===== src/rtl/bti_pkg.sv =====
// Shared BTI command encoding and DMA controller state encoding.
package bti_pkg;

    typedef enum logic {
        BTI_RD = 1'b0,
        BTI_WR = 1'b1
    } bti_cmd_e;

    typedef enum logic [2:0] {
        IDLE   = 3'd0,
        RD_REQ = 3'd1,
        RD_RSP = 3'd2,
        WR_REQ = 3'd3,
        WR_RSP = 3'd4,
        FIN    = 3'd5
    } dma_state_e;

endpackage


===== src/rtl/bti_if.sv =====
// BTI request channel (initiator drives payload) and response channel (target drives payload).
interface bti_req_if_t #(
    parameter int unsigned AW = 32,
    parameter int unsigned DW = 32
);
    logic                 vld;
    logic                 rdy;
    logic [AW-1:0]        addr;
    bti_pkg::bti_cmd_e    cmd;
    logic [DW-1:0]        wdata;
    logic [DW/8-1:0]      strb;

    modport mst (output vld, addr, cmd, wdata, strb, input rdy);
    modport slv (input vld, addr, cmd, wdata, strb, output rdy);
endinterface

interface bti_rsp_if_t #(
    parameter int unsigned DW = 32
);
    logic          vld;
    logic          rdy;
    logic [DW-1:0] data;
    logic          ok;

    modport mst (output vld, data, ok, input rdy);
    modport slv (input vld, data, ok, output rdy);
endinterface


===== src/rtl/bti_dma.sv =====
// Word-by-word BTI memory-to-memory copy engine, one transaction outstanding at a time.
// Defining BTI_DMA_FILL_EN adds a fill mode that writes a constant pattern without reading.
module bti_dma
    import bti_pkg::*;
#(
    parameter int unsigned BTI_AW = 32,
    parameter int unsigned BTI_DW = 32,
    parameter int unsigned LEN_W  = 16
) (
    input  logic              clk,
    input  logic              rst_n,
    input  logic              start,
    input  logic [BTI_AW-1:0] src_addr,
    input  logic [BTI_AW-1:0] dst_addr,
    input  logic [LEN_W-1:0]  len,
`ifdef BTI_DMA_FILL_EN
    input  logic              fill,
    input  logic [BTI_DW-1:0] fill_data,
`endif
    output logic              busy,
    output logic              done,
    output logic              err,
    bti_req_if_t.mst          bti_req_mst,
    bti_rsp_if_t.slv          bti_rsp_slv
);

    localparam int unsigned       WORD_BYTES = BTI_DW / 8;
    localparam logic [BTI_AW-1:0] ADDR_STEP  = BTI_AW'(WORD_BYTES);

    dma_state_e        r_state;
    logic [BTI_AW-1:0] r_src;
    logic [BTI_AW-1:0] r_dst;
    logic [LEN_W-1:0]  r_cnt;
    logic [BTI_DW-1:0] r_data;
    logic              r_fill;
    logic              r_busy;
    logic              r_done;
    logic              r_err;
    logic              r_req_vld;
    bti_cmd_e          r_req_cmd;
    logic [BTI_AW-1:0] r_req_addr;
    logic              r_rsp_rdy;

    logic              w_req_hs;
    logic              w_rsp_hs;
    logic              w_last;
    logic              w_fill;
    logic [BTI_DW-1:0] w_fill_data;
    logic [BTI_AW-1:0] w_src_nxt;
    logic [BTI_AW-1:0] w_dst_nxt;

`ifdef BTI_DMA_FILL_EN
    assign w_fill      = fill;
    assign w_fill_data = fill_data;
`else
    assign w_fill      = 1'b0;
    assign w_fill_data = '0;
`endif

    assign w_req_hs  = r_req_vld & bti_req_mst.rdy;
    assign w_rsp_hs  = r_rsp_rdy & bti_rsp_slv.vld;
    assign w_last    = (r_cnt == LEN_W'(1));
    assign w_src_nxt = r_src + ADDR_STEP;
    assign w_dst_nxt = r_dst + ADDR_STEP;

    // Sequencer: every output and request field is a register updated on state transitions.
    always_ff @(posedge clk or negedge rst_n) begin
        if (!rst_n) begin
            r_state    <= IDLE;
            r_src      <= '0;
            r_dst      <= '0;
            r_cnt      <= '0;
            r_data     <= '0;
            r_fill     <= 1'b0;
            r_busy     <= 1'b0;
            r_done     <= 1'b0;
            r_err      <= 1'b0;
            r_req_vld  <= 1'b0;
            r_req_cmd  <= BTI_RD;
            r_req_addr <= '0;
            r_rsp_rdy  <= 1'b0;
        end else begin
            r_done <= 1'b0;
            case (r_state)
                IDLE: begin
                    if (start) begin
                        r_src  <= src_addr;
                        r_dst  <= dst_addr;
                        r_cnt  <= len;
                        r_fill <= w_fill;
                        r_err  <= 1'b0;
                        r_busy <= 1'b1;
                        if (w_fill) begin
                            r_data <= w_fill_data;
                        end
                        if (len == '0) begin
                            r_state <= FIN;
                        end else if (w_fill) begin
                            r_state    <= WR_REQ;
                            r_req_vld  <= 1'b1;
                            r_req_cmd  <= BTI_WR;
                            r_req_addr <= dst_addr;
                        end else begin
                            r_state    <= RD_REQ;
                            r_req_vld  <= 1'b1;
                            r_req_cmd  <= BTI_RD;
                            r_req_addr <= src_addr;
                        end
                    end
                end
                RD_REQ: begin
                    if (w_req_hs) begin
                        r_req_vld <= 1'b0;
                        r_rsp_rdy <= 1'b1;
                        r_state   <= RD_RSP;
                    end
                end
                RD_RSP: begin
                    if (w_rsp_hs) begin
                        r_rsp_rdy <= 1'b0;
                        if (!bti_rsp_slv.ok) begin
                            r_err   <= 1'b1;
                            r_state <= FIN;
                        end else begin
                            r_data     <= bti_rsp_slv.data;
                            r_state    <= WR_REQ;
                            r_req_vld  <= 1'b1;
                            r_req_cmd  <= BTI_WR;
                            r_req_addr <= r_dst;
                        end
                    end
                end
                WR_REQ: begin
                    if (w_req_hs) begin
                        r_req_vld <= 1'b0;
                        r_rsp_rdy <= 1'b1;
                        r_state   <= WR_RSP;
                    end
                end
                WR_RSP: begin
                    if (w_rsp_hs) begin
                        r_rsp_rdy <= 1'b0;
                        if (!bti_rsp_slv.ok) begin
                            r_err   <= 1'b1;
                            r_state <= FIN;
                        end else begin
                            r_src <= w_src_nxt;
                            r_dst <= w_dst_nxt;
                            r_cnt <= r_cnt - LEN_W'(1);
                            if (w_last) begin
                                r_state <= FIN;
                            end else if (r_fill) begin
                                r_state    <= WR_REQ;
                                r_req_vld  <= 1'b1;
                                r_req_cmd  <= BTI_WR;
                                r_req_addr <= w_dst_nxt;
                            end else begin
                                r_state    <= RD_REQ;
                                r_req_vld  <= 1'b1;
                                r_req_cmd  <= BTI_RD;
                                r_req_addr <= w_src_nxt;
                            end
                        end
                    end
                end
                FIN: begin
                    r_done  <= 1'b1;
                    r_busy  <= 1'b0;
                    r_state <= IDLE;
                end
                default: begin
                    r_state <= IDLE;
                end
            endcase
        end
    end

    assign busy  = r_busy;
    assign done  = r_done;
    assign err   = r_err;

    assign bti_req_mst.vld   = r_req_vld;
    assign bti_req_mst.cmd   = r_req_cmd;
    assign bti_req_mst.addr  = r_req_addr;
    assign bti_req_mst.wdata = r_data;
    assign bti_req_mst.strb  = '1;
    assign bti_rsp_slv.rdy   = r_rsp_rdy;

endmodule


===== src/flat_wrapper.sv =====
// flat-port wrapper written by rule: the top's interface ports become plain ports
module bti_dma_flat import bti_pkg::*;
#(
    parameter int unsigned BTI_AW = 32,
    parameter int unsigned BTI_DW = 32,
    parameter int unsigned LEN_W  = 16
)
  (clk, rst_n, start, src_addr, dst_addr, len, busy, done, err, bti_req_mst_vld, bti_req_mst_addr, bti_req_mst_cmd, bti_req_mst_wdata, bti_req_mst_strb, bti_req_mst_rdy, bti_rsp_slv_vld, bti_rsp_slv_data, bti_rsp_slv_ok, bti_rsp_slv_rdy);
  bti_req_if_t #(.AW((32)), .DW((32))) bti_req_mst_i ();
  bti_rsp_if_t #(.DW((32))) bti_rsp_slv_i ();
  input  logic clk;
  input  logic rst_n;
  input  logic start;
  input  logic [BTI_AW-1:0] src_addr;
  input  logic [BTI_AW-1:0] dst_addr;
  input  logic [LEN_W-1:0] len;
  output logic busy;
  output logic done;
  output logic err;
  output wire logic [$bits(bti_req_mst_i.vld)-1:0] bti_req_mst_vld;
  output wire logic [$bits(bti_req_mst_i.addr)-1:0] bti_req_mst_addr;
  output wire logic [$bits(bti_req_mst_i.cmd)-1:0] bti_req_mst_cmd;
  output wire logic [$bits(bti_req_mst_i.wdata)-1:0] bti_req_mst_wdata;
  output wire logic [$bits(bti_req_mst_i.strb)-1:0] bti_req_mst_strb;
  input wire logic [$bits(bti_req_mst_i.rdy)-1:0] bti_req_mst_rdy;
  input wire logic [$bits(bti_rsp_slv_i.vld)-1:0] bti_rsp_slv_vld;
  input wire logic [$bits(bti_rsp_slv_i.data)-1:0] bti_rsp_slv_data;
  input wire logic [$bits(bti_rsp_slv_i.ok)-1:0] bti_rsp_slv_ok;
  output wire logic [$bits(bti_rsp_slv_i.rdy)-1:0] bti_rsp_slv_rdy;
  assign bti_req_mst_vld = bti_req_mst_i.vld;
  assign bti_req_mst_addr = bti_req_mst_i.addr;
  assign bti_req_mst_cmd = bti_req_mst_i.cmd;
  assign bti_req_mst_wdata = bti_req_mst_i.wdata;
  assign bti_req_mst_strb = bti_req_mst_i.strb;
  assign bti_req_mst_i.rdy = bti_req_mst_rdy;
  assign bti_rsp_slv_i.vld = bti_rsp_slv_vld;
  assign bti_rsp_slv_i.data = bti_rsp_slv_data;
  assign bti_rsp_slv_i.ok = bti_rsp_slv_ok;
  assign bti_rsp_slv_rdy = bti_rsp_slv_i.rdy;
  bti_dma #(.BTI_AW(BTI_AW), .BTI_DW(BTI_DW), .LEN_W(LEN_W)) u_core (.clk(clk), .rst_n(rst_n), .start(start), .src_addr(src_addr), .dst_addr(dst_addr), .len(len), .busy(busy), .done(done), .err(err), .bti_req_mst(bti_req_mst_i), .bti_rsp_slv(bti_rsp_slv_i));
endmodule

===== config.mk =====
export PLATFORM = asap7
export DESIGN_NAME = bti_dma_flat
export DESIGN_NICKNAME = d
export VERILOG_FILES = /design/src/rtl/bti_pkg.sv /design/src/rtl/bti_if.sv /design/src/rtl/bti_dma.sv /design/src/flat_wrapper.sv
export SDC_FILE = /design/constraint.sdc
export NUM_CORES = 1
export LEC_CHECK = 0
export ABC_CLOCK_PERIOD_IN_PS = 955
export BUFFER_PORTS_ARGS = -buffer_cell BUFx2_ASAP7_75t_R
export CAP_MARGIN = 20
export CORE_MARGIN = 0.75
export CORE_UTILIZATION = 50
export CORNER = TC
export DETAILED_ROUTE_END_ITERATION = 7
export GPL_ROUTABILITY_DRIVEN = 1
export PLACE_DENSITY = 0.78
export REMOVE_ABC_BUFFERS = 1
export SKIP_CTS_REPAIR_TIMING = 1
export SLEW_MARGIN = 20
export SYNTH_ARGS = -nofsm -noshare
export SYNTH_HDL_FRONTEND = slang
export SYNTH_SLANG_ARGS = --single-unit

===== constraint.sdc =====
# times in ps, capacitances in fF
create_clock -name clk -period 955 [get_ports clk]
set_clock_uncertainty 5 [all_clocks]
set_input_delay 238.75 -clock clk [delete_from_list [all_inputs] [get_ports clk]]
set_output_delay 238.75 -clock clk [all_outputs]
set_load 1 [all_outputs]

==> out/results.ini, run 1 <==
[worst_setup_path]
worstSetupStartpointType = input port
reg2reg_depth = 7
r2r_start = u_core.r_state[2]
r2r_slack_ps = 365
cp_max_fo = 71
required_ps = 1012
end_kind = flop
rr_endpoint = u_core.bti_req_mst.wdata[9]
path_class = in -> reg
worstPathArrival_ps = 686

[place]
place_hpwl_um = 2209
place.gp.congestion = 0.5725
place_ws_ps = 261.1
place_inst = 1425
numPortBuffers = 187

[layout]
multi_input_area_sq_um = 68.70
utilization_pct = 59.56
fillers = 1510
area.growth.synth_to_final_pct = 17.72
antennaDiodeCount = 0
drive_gt1_share_pct = 25.28
seq_area_sq_um = 58.00
layout.cells.non_filler = 1459
nNetsFinal = 1442

[sta]
rsz0062_at_grt = false
holdWs_ps = 51.55
relSlewSlack_pct = 26.05
hold_viol = 0
fin_crit_ps = 629.2
fin_ws_ps = 325.8
setup_viol = 0
tns_ps = 0
finalCritPeriodShare_pct = 65.88
slew_viol_final = 0
timing.fmax_mhz = 1589
worstMarginPinSlew_ps = 236.6

[synthesis]
ys_seq_area_share_pct = 41.85
ys_seq_elements = 153
synth_area_sq_um = 138.6
ys_top_cells_by_area = DFFASRHQNx1, AO21x1, AND3x1
synth.distinct_cells = 38
netlist_instances = 1032
yosysTopAreaCellShare_pct = 41.85
syn_avg_cell_area_sq_um = 0.1343
synth_top_area_cell = DFFASRHQNx1
ys_warn_count = 1

[hold_path]
worstHoldPathCells = 1
worst_hold_startpoint = u_core.bti_req_mst.addr[20]
hp-class = reg -> reg
hold_path_end = u_core.bti_req_mst.addr[20]

[floorplanning]
core.rowCount = 61
die-area_sq_um = 329.4
die_y_um = 18.15
die_w_um = 18.15
start_util_pct = 50.60
placeableCoreArea_sq_um = 273.9
io_pins = 192

[routing]
wl_per_cell_um = 2.236
route.m4.wl_um = 470
routed_wl_um = 3262
num_vias = 11280
drt-initial-drc-count = 332
route.m3.wl_um = 1580
wl_m2_um = 1138
viasPerCell = 7.733
dr.pass1.iters = 4
drtAntennaViolNets = 0
routed.top_layer = M5
drc_errors = 0

[outcome]
status = completed

[global_routing]
grt_usage_pct = 11.99
grt_pass1_wl_um = 5076
grt_max_degree = 95
grt-ovfl-total = 0
grt_pass1_vias = 10200

[clocking]
clockBufferDepth = 2
htreeDepth = 4
clk_latency_ps = 89
clk_pin_slew_ps = 16
clock-sinks = 153
numCtsBuffers = 17
cts_tree = built
cts_root_buffer = BUFx4

[power]
p_per_area_nw_per_um2 = 6972
worst_ir_drop_vdd_uv = 2678
leakage_nw = 109.0

[flow_run]
maxCapViolCount = 0

worst max-delay path by stage:
stage | start | to | slack (ps)
after global placement | len[6] | u_core.bti_req_mst.wdata[9] | 264
final | len[6] | u_core.bti_req_mst.wdata[9] | 326
after detailed placement | len[6] | u_core.bti_req_mst.wdata[9] | 261
after floorplan | u_core.r_state[2] | u_core.bti_req_mst.addr[4] | 225
after CTS | len[6] | u_core.bti_req_mst.wdata[9] | 346
after global routing | len[6] | u_core.bti_req_mst.wdata[9] | 327
synthesized netlist by cell type:
master         n
AO21x1       165
DFFASRHQNx1  153
INVx1        126
BUFx2         73
AND3x1        71
OA21x2        51
AOI21x1       50
OR3x1         44
NAND2x1       42
AOI22x1       34
OAI21x1       27
AO22x1        26
OR4x1         24
NOR2x1        21
AND4x1        16
AND2x2        15
OR2x2         14
AO221x1       12
AO32x1        11
OA211x2       11
OR5x1          9
OAI22x1        5
BUFx3          4
OA22x2         4
XNOR2x2        4
AND5x1         3
BUFx6f         3
BUFx4f         2
NAND2x2        2
XOR2x2         2
AO222x2        1
AO22x2         1
AOI211x1       1
NAND3x1        1
NOR3x1         1
NOR3x2         1
OR5x2          1
TIEHIx1        1
through the flow:
step | power, W | instance area (sq um)
CTS | 0.001132 | 162.5
floorplan | 0.0008484 | 139.1
global placement | 0.0009569 | 157.2
finish | 0.001138 | 163.2
global route | 0.001178 | 163.2
detailed placement | 0.0009658 | 157.2
cells in the final DEF, fill, tap and decap left out, types with 21 or more instances in the layout:
| master | count |
|---|---|
| AND3x1 | 71 |
| TIEHIx1 | 157 |
| DFFASRHQNx1 | 153 |
| AO21x1 | 165 |
| OR3x1 | 44 |
| OA21x2 | 51 |
| OR4x1 | 24 |
| BUFx2 | 187 |
| INVx1 | 126 |
| NAND2x1 | 42 |
| AOI22x1 | 34 |
| NOR2x1 | 21 |
| AO22x1 | 26 |
| OAI21x1 | 27 |
| AOI21x1 | 50 |
critical path: stages:
cell,delay [ps]
BUFx2,18
OR4x1,37
OR5x1,49
OR5x1,42
OA211x2,43
BUFx3,71
NAND2x2,111
OA21x2,43
final cells by class:
cell class	count	share of cell area, %
clock inverter	14	1.126
tie	157	4.209
multi-input combinational	670	42.11
tap	122	2.181
timing repair buffer	199	9.339
inverter	126	3.378
clock buffer	18	2.109
sequential	153	35.55
cells by family after synthesis:
group,synth area share (%)
buffers and inverters,8.552
flip-flops,41.85
AO/OA/AOI/OAI,31.11
AND/OR/NAND/NOR,17.77
other,0.03156
XOR/XNOR,0.6943
sequential cells by signal, indices dropped and copies added (netlist names):
name	cells
u_core.bti_req_mst.addr	32
u_core.bti_req_mst.vld	1
u_core.bti_rsp_slv.rdy	1
u_core.done	1
u_core.bti_req_mst.cmd	1
u_core.err	1
u_core.bti_req_mst.wdata	32
u_core.r_dst	32
u_core.r_state	3
u_core.busy	1
u_core.r_cnt	16
u_core.r_src	32
report_power, final:
| group | switching [W] | internal, W | total [W] | leakage (nW) |
|---|---|---|---|---|
| registers | 0.0000947 | 0.000322 | 0.000417 | 27.0 |
| logic | 0.000292 | 0.000260 | 0.000552 | 75.1 |
| clock network | 0.0000854 | 0.0000829 | 0.000168 | 6.87 |
metal layers:
layer  vias to the layer above  track usage [%]
M7                           -                0
M6                           0                0
M5                           0            2.322
M4                          89            3.660
M3                         881            24.13
M2                        6221            28.84
M1                        4091                -
Power figures use the tool's default switching activity.
==> run 2, diff against run 1 <==
- ABC_CLOCK_PERIOD_IN_PS: 955 -> 570
- PLACE_DENSITY: 0.78 -> 0.81
- clock period: 955 -> 570 ps (I/O delays scaled with it)
==> run 2 against run 1 <==
  * Sequential share of layout area decreased by 0.27 points
  * Global-route usage about the same
  * Register-to-register slack got worse by 240 ps
  * Total power increased by 69%
  * Sequential power increased by 67%
  * Via count decreased by 0.19%
  * Combinational power increased by 69%
  * First-iteration DRC count increased by 0.90%
  * Clock power increased by 79%
  * Worst hold slack improved by 0.54 ps
  * Count of clock-buffer cells in the layout increased by 2
  * Largest power group unchanged
==> out/results.ini, run 2 (synthesis gave the netlist of run 1 again) <==
[outcome]
status = completed

[clocking]
cts_tree = built
clock-sinks = 153  ; unchanged
htreeDepth = 4  ; unchanged
clk_latency_ps = 87  ; about the same
cts_root_buffer = BUFx4
clk_pin_slew_ps = 17  ; about the same
clockBufferDepth = 2  ; unchanged
numCtsBuffers = 17  ; unchanged

[routing]
drc_errors = 0  ; unchanged
dr.pass1.iters = 4  ; unchanged
route.m4.wl_um = 497  ; +5.7%
wl_m2_um = 1127  ; -0.97%
routed_wl_um = 3242  ; -0.61%
num_vias = 11260  ; -0.19%
drtAntennaViolNets = 0  ; unchanged
wl_per_cell_um = 2.211  ; -1.1%
drt-initial-drc-count = 335  ; +0.90%
route.m3.wl_um = 1564  ; -1.0%
viasPerCell = 7.681  ; -0.66%

[layout]
fillers = 1504  ; -0.40%
drive_gt1_share_pct = 25.67  ; +0.39 points
nNetsFinal = 1449  ; +0.49%
utilization_pct = 60.02  ; +0.46 points
antennaDiodeCount = 0  ; unchanged
area.growth.synth_to_final_pct = 18.63
final_common_cell = BUFx2
final_cell_mix = BUFx2, AO21x1, TIEHIx1

[global_routing]
grt_max_degree = 106  ; +12%
grt_usage_pct = 11.94  ; -0.048 points
grt_pass1_wl_um = 5071  ; about the same
grt_pass1_vias = 10130  ; -0.74%
grt-ovfl-total = 0  ; unchanged

[sta]
rsz0062_at_grt = false
relSlewSlack_pct = 41.18  ; +15 points
timing.fmax_mhz = 2242
setup_viol = 0  ; unchanged
finalCritPeriodShare_pct = 78.26
holdWs_ps = 52.09  ; +0.5438 ps
worstMarginPinSlew_ps = 188.2  ; -48.42 ps
slew_viol_final = 0  ; unchanged
hold_viol = 0  ; unchanged
fin_crit_ps = 446.1
tns_ps = 0  ; unchanged

[worst_setup_path]
slowest_stage = DFFASRHQNx1
crit_chain = INVx1, BUFx3, OR3x1, AND2x2, AO32x1, AND3x1, AO221x1
end_kind = flop
cp-startpoint = u_core.r_state[2]
cp_top_family = simple AND/OR/NAND/NOR gates
worstPathArrival_ps = 505  ; -181 ps
cp_num_buf_inv = 2  ; unchanged
cp_num_cells = 7  ; -1
required_ps = 629  ; -383 ps
path_class = reg -> reg
max_stage_delay_ps = 101  ; -10 ps
reg2reg_depth = 7  ; unchanged
worstSetupStartpointType = flop
cp_max_fo = 15  ; -79%
r2r_start = u_core.r_state[2]

[flow_run]
maxCapViolCount = 0  ; unchanged

[place]
numPortBuffers = 187  ; unchanged
place.gp.congestion = 0.5701  ; -0.42%
place_hpwl_um = 2257  ; +2.2%

[hold_path]
worst_hold_startpoint = u_core.bti_req_mst.addr[20]
worstHoldPathCells = 1  ; unchanged
hp-class = reg -> reg

[floorplanning]
core.rowCount = 61  ; unchanged
die-area_sq_um = 329.4  ; unchanged
die_w_um = 18.15  ; unchanged
start_util_pct = 50.60  ; unchanged
die_y_um = 18.15  ; unchanged
io_pins = 192  ; unchanged
placeableCoreArea_sq_um = 273.9  ; unchanged

[power]
leakage_nw = 110.2  ; +1.1%
worst_ir_drop_vdd_uv = 4947  ; +85%
finalPower_w = 0.001927  ; +69%
p_per_area_nw_per_um2 = 11720  ; +68%

## run 2: cell count changes in the layout (fill, tap and decap cells not counted)
cell          change
BUFx10            +4
BUFx3             +4
BUFx6f            +4
BUFx16f           -2
CKINVDCx5p33      +2
INVx6             -2
BUFx2             -1
INVx3             -1
INVx5             -1
## run 2: worst paths after layout
check                                              end  slack [ps]
min in group asynchronous  u_core.bti_req_mst.wdata[2]          63
max                         u_core.bti_req_mst.addr[4]         124
max in group asynchronous              u_core.r_src[3]         354
min reg2reg                u_core.bti_req_mst.addr[20]          52
min                        u_core.bti_req_mst.addr[20]          52
max reg2reg                 u_core.bti_req_mst.addr[4]         124
## run 2: layer usage
metal / GRT usage (%) / up-vias / part of all wire (%)
M6: 0 / 0 / 0
M7: 0 / - / 0
M3: 23.20 / 950 / 48
M2: 29.85 / 6123 / 35
M5: 1.745 / 0 / 1.6
M4: 4.081 / 83 / 15
M1: - / 4105 / -
## run 2: final cells by class
type	instances	area, sq um	share of cell area (%)
well taps	122	3.558	2.164
clock inverters	12	2.070	1.259
clock buffers	20	3.980	2.421
multi-input cells	670	68.70	41.78
repair buffers	206	15.73	9.568
inverters	126	5.511	3.352
flip-flops and latches	153	58.00	35.28
tie cells	157	6.867	4.177
## run 2: report_power, final
part,internal [W],total [W],switching (W)
Combinational,0.000439,0.000932,0.000493
Sequential,0.000540,0.000695,0.000155
Clock,0.000157,0.000300,0.000143
## run 2: per-stage QoR
stage	setup slack [ps]	instances	instance area, sq um
floorplan	-159.7	1106	139.1
global placement	62.95	1434	158.4
detailed placement	60.98	1434	158.4
CTS	129.4	1466	164.4
global route	111.2	1466	164.4
finish	123.9	1466	164.4
==> run 3, diff against run 2 <==
- ABC_CLOCK_PERIOD_IN_PS: 570 -> 360
- clock period: 570 -> 360 ps (I/O delays scaled with it)
==> run 3 against run 2 <==
  * Sequential share of layout area down 1.3 points
  * Via count rose by 3.9%
  * Combinational power up 80%
  * Clock power up 52%
  * Fmax grew 28%
  * Count of clock-buffer cells in the layout increased by 2
  * Die area stayed put
  * Critical endpoint is now u_core.bti_req_mst.addr[13]
  * Largest power group unchanged
==> out/results.ini, run 3 (synthesis gave the netlist of run 1 again) <==
[place]
numPortBuffers = 187  ; unchanged
place_ws_ps = -59.03  ; -120.0 ps
place_hpwl_um = 2441  ; +8.2%
place.gp.congestion = 0.5734  ; +0.58%
place_inst = 1502  ; +4.7%

[worst_setup_path]
cp_max_fo = 9  ; -6
required_ps = 432  ; -197 ps
rr_endpoint = u_core.bti_req_mst.addr[13]
worstPathArrival_ps = 421  ; -84 ps
r2r_start = u_core.r_src[4]
end_kind = flop
r2r_slack_ps = 10  ; -114 ps
reg2reg_depth = 7  ; unchanged
worstSetupStartpointType = flop
path_class = reg -> reg

[routing]
drtAntennaViolNets = 0  ; unchanged
dr.pass1.iters = 4  ; unchanged
drt-initial-drc-count = 402  ; +20%
drc_errors = 0  ; unchanged
num_vias = 11700  ; +3.9%
wl_per_cell_um = 2.176  ; -1.6%
viasPerCell = 7.619  ; -0.81%
wl_m2_um = 1126  ; about the same
route.m4.wl_um = 537  ; +8.0%
routed_wl_um = 3343  ; +3.1%
route.m3.wl_um = 1606  ; +2.7%

[global_routing]
grt_most_used_layer = M2
grt_pass1_vias = 10560  ; +4.3%
grt_max_degree = 76  ; -28%
grt_use_m3_pct = 24.46  ; +1.3 points
grt_pass1_wl_um = 5227  ; +3.1%
grt_util_m4_pct = 3.552  ; -0.53 points
m2_usage_pct = 30.37  ; +0.52 points
grt-ovfl-total = 0  ; unchanged
grt_usage_pct = 12.30  ; +0.36 points

[sta]
slew_viol_final = 0  ; unchanged
rsz0062_at_grt = false
fin_ws_ps = 10.42  ; -113.5 ps
setup_viol = 0  ; unchanged
worstMarginPinSlew_ps = 161.3  ; -26.91 ps
fin_crit_ps = 349.6  ; -96.49 ps
finalCritPeriodShare_pct = 97.10  ; +19 points
relSlewSlack_pct = 49.59  ; +8.4 points
hold_viol = 0  ; unchanged
timing.fmax_mhz = 2861  ; +28%
tns_ps = 0  ; unchanged

[clocking]
numCtsBuffers = 17  ; unchanged
cts_root_buffer = BUFx4
clockBufferDepth = 2  ; unchanged
htreeDepth = 4  ; unchanged
clk_latency_ps = 86  ; about the same
clock-sinks = 153  ; unchanged
cts_tree = built
clk_pin_slew_ps = 16  ; about the same

[layout]
final_common_cell = BUFx2
area.growth.synth_to_final_pct = 23.24
nNetsFinal = 1520  ; +4.9%
antennaDiodeCount = 0  ; unchanged
layout.cells.non_filler = 1536  ; +4.8%
final_cell_mix = BUFx2, AO21x1, TIEHIx1
drive_gt1_share_pct = 29.42  ; +3.8 points
utilization_pct = 62.35  ; +2.3 points

[power]
p_per_area_nw_per_um2 = 18640  ; +59%
finalPower_w = 0.003184  ; +65%
worst_ir_drop_vdd_uv = 6938  ; +40%
leakage_nw = 122.4  ; +11%

[floorplanning]
die_y_um = 18.15  ; unchanged
start_util_pct = 50.60  ; unchanged
io_pins = 192  ; unchanged
die_w_um = 18.15  ; unchanged
die-area_sq_um = 329.4  ; unchanged
placeableCoreArea_sq_um = 273.9  ; unchanged
core.rowCount = 61  ; unchanged

[flow_run]
maxCapViolCount = 0  ; unchanged

[outcome]
status = completed

[hold_path]
hp-class = in -> async

run 3: cell count changes in the layout (fill, tap and decap cells not counted), moves of 2 or more:
| cell | previous run | this run |
|---|---|---|
| BUFx3 | 13 | 70 |
| INVx3 | 0 | 4 |
| CKINVDCx5p33 | 4 | 0 |
| BUFx10 | 20 | 22 |
| BUFx6f | 5 | 16 |
| INVx6 | 2 | 0 |
run 3: worst max path at each step:
stage	slack [ps]	start	endpoint	depth (start not counted)
after floorplan	-370	u_core.r_state[2]	u_core.bti_req_mst.addr[4]	6
after global placement	-56	len[6]	u_core.r_state[2]	8
after detailed placement	-59	len[6]	u_core.r_state[2]	8
after CTS	15	u_core.r_src[6]	u_core.bti_req_mst.addr[13]	7
after global routing	6	u_core.r_state[2]	u_core.r_dst[18]	7
final	10	u_core.r_src[4]	u_core.bti_req_mst.addr[13]	7
run 3: final cells by class:
| cell class | instances | area (sq um) |
|---|---|---|
| fillers | 1436 | 103.1 |
| multi-input cells | 670 | 68.70 |
| flip-flops and latches | 153 | 58.00 |
| repair buffers | 277 | 23.17 |
| tie cells | 157 | 6.867 |
| inverters | 126 | 5.526 |
| clock buffers | 22 | 4.228 |
| well taps | 122 | 3.558 |
| clock inverters | 9 | 0.7582 |
run 3: power breakdown:
group,internal (W),switching (W)
logic,0.000813,0.000871
clock network,0.000252,0.000204
registers,0.000855,0.000188
total,0.00192,0.00126
run 3: stage by stage:
| step | instance area [sq um] | hold slack (ps) |
|---|---|---|
| after CTS | 170.5 | 15.24 |
| after floorplan | 139.1 | 50.13 |
| after global placement | 165.5 | 52.45 |
| final | 170.8 | 12.46 |
| after detailed placement | 165.5 | 52.79 |
| after global routing | 170.8 | 11.29 |
run 3: layer usage:
layer	part of all wire (%)	vias up
M6	0	0
M5	2.2	0
M7	0	-
M4	16	105
M3	48	1051
M1	-	4246
M2	34	6301
run 3: worst max-delay path, stage by stage (launching register included):
cell and delay, ps:
DFFASRHQNx1 67, OR5x1 54, BUFx3 30, OR4x1 59, OR2x2 40, OA21x2 31
AO221x1 29, OA21x2 24
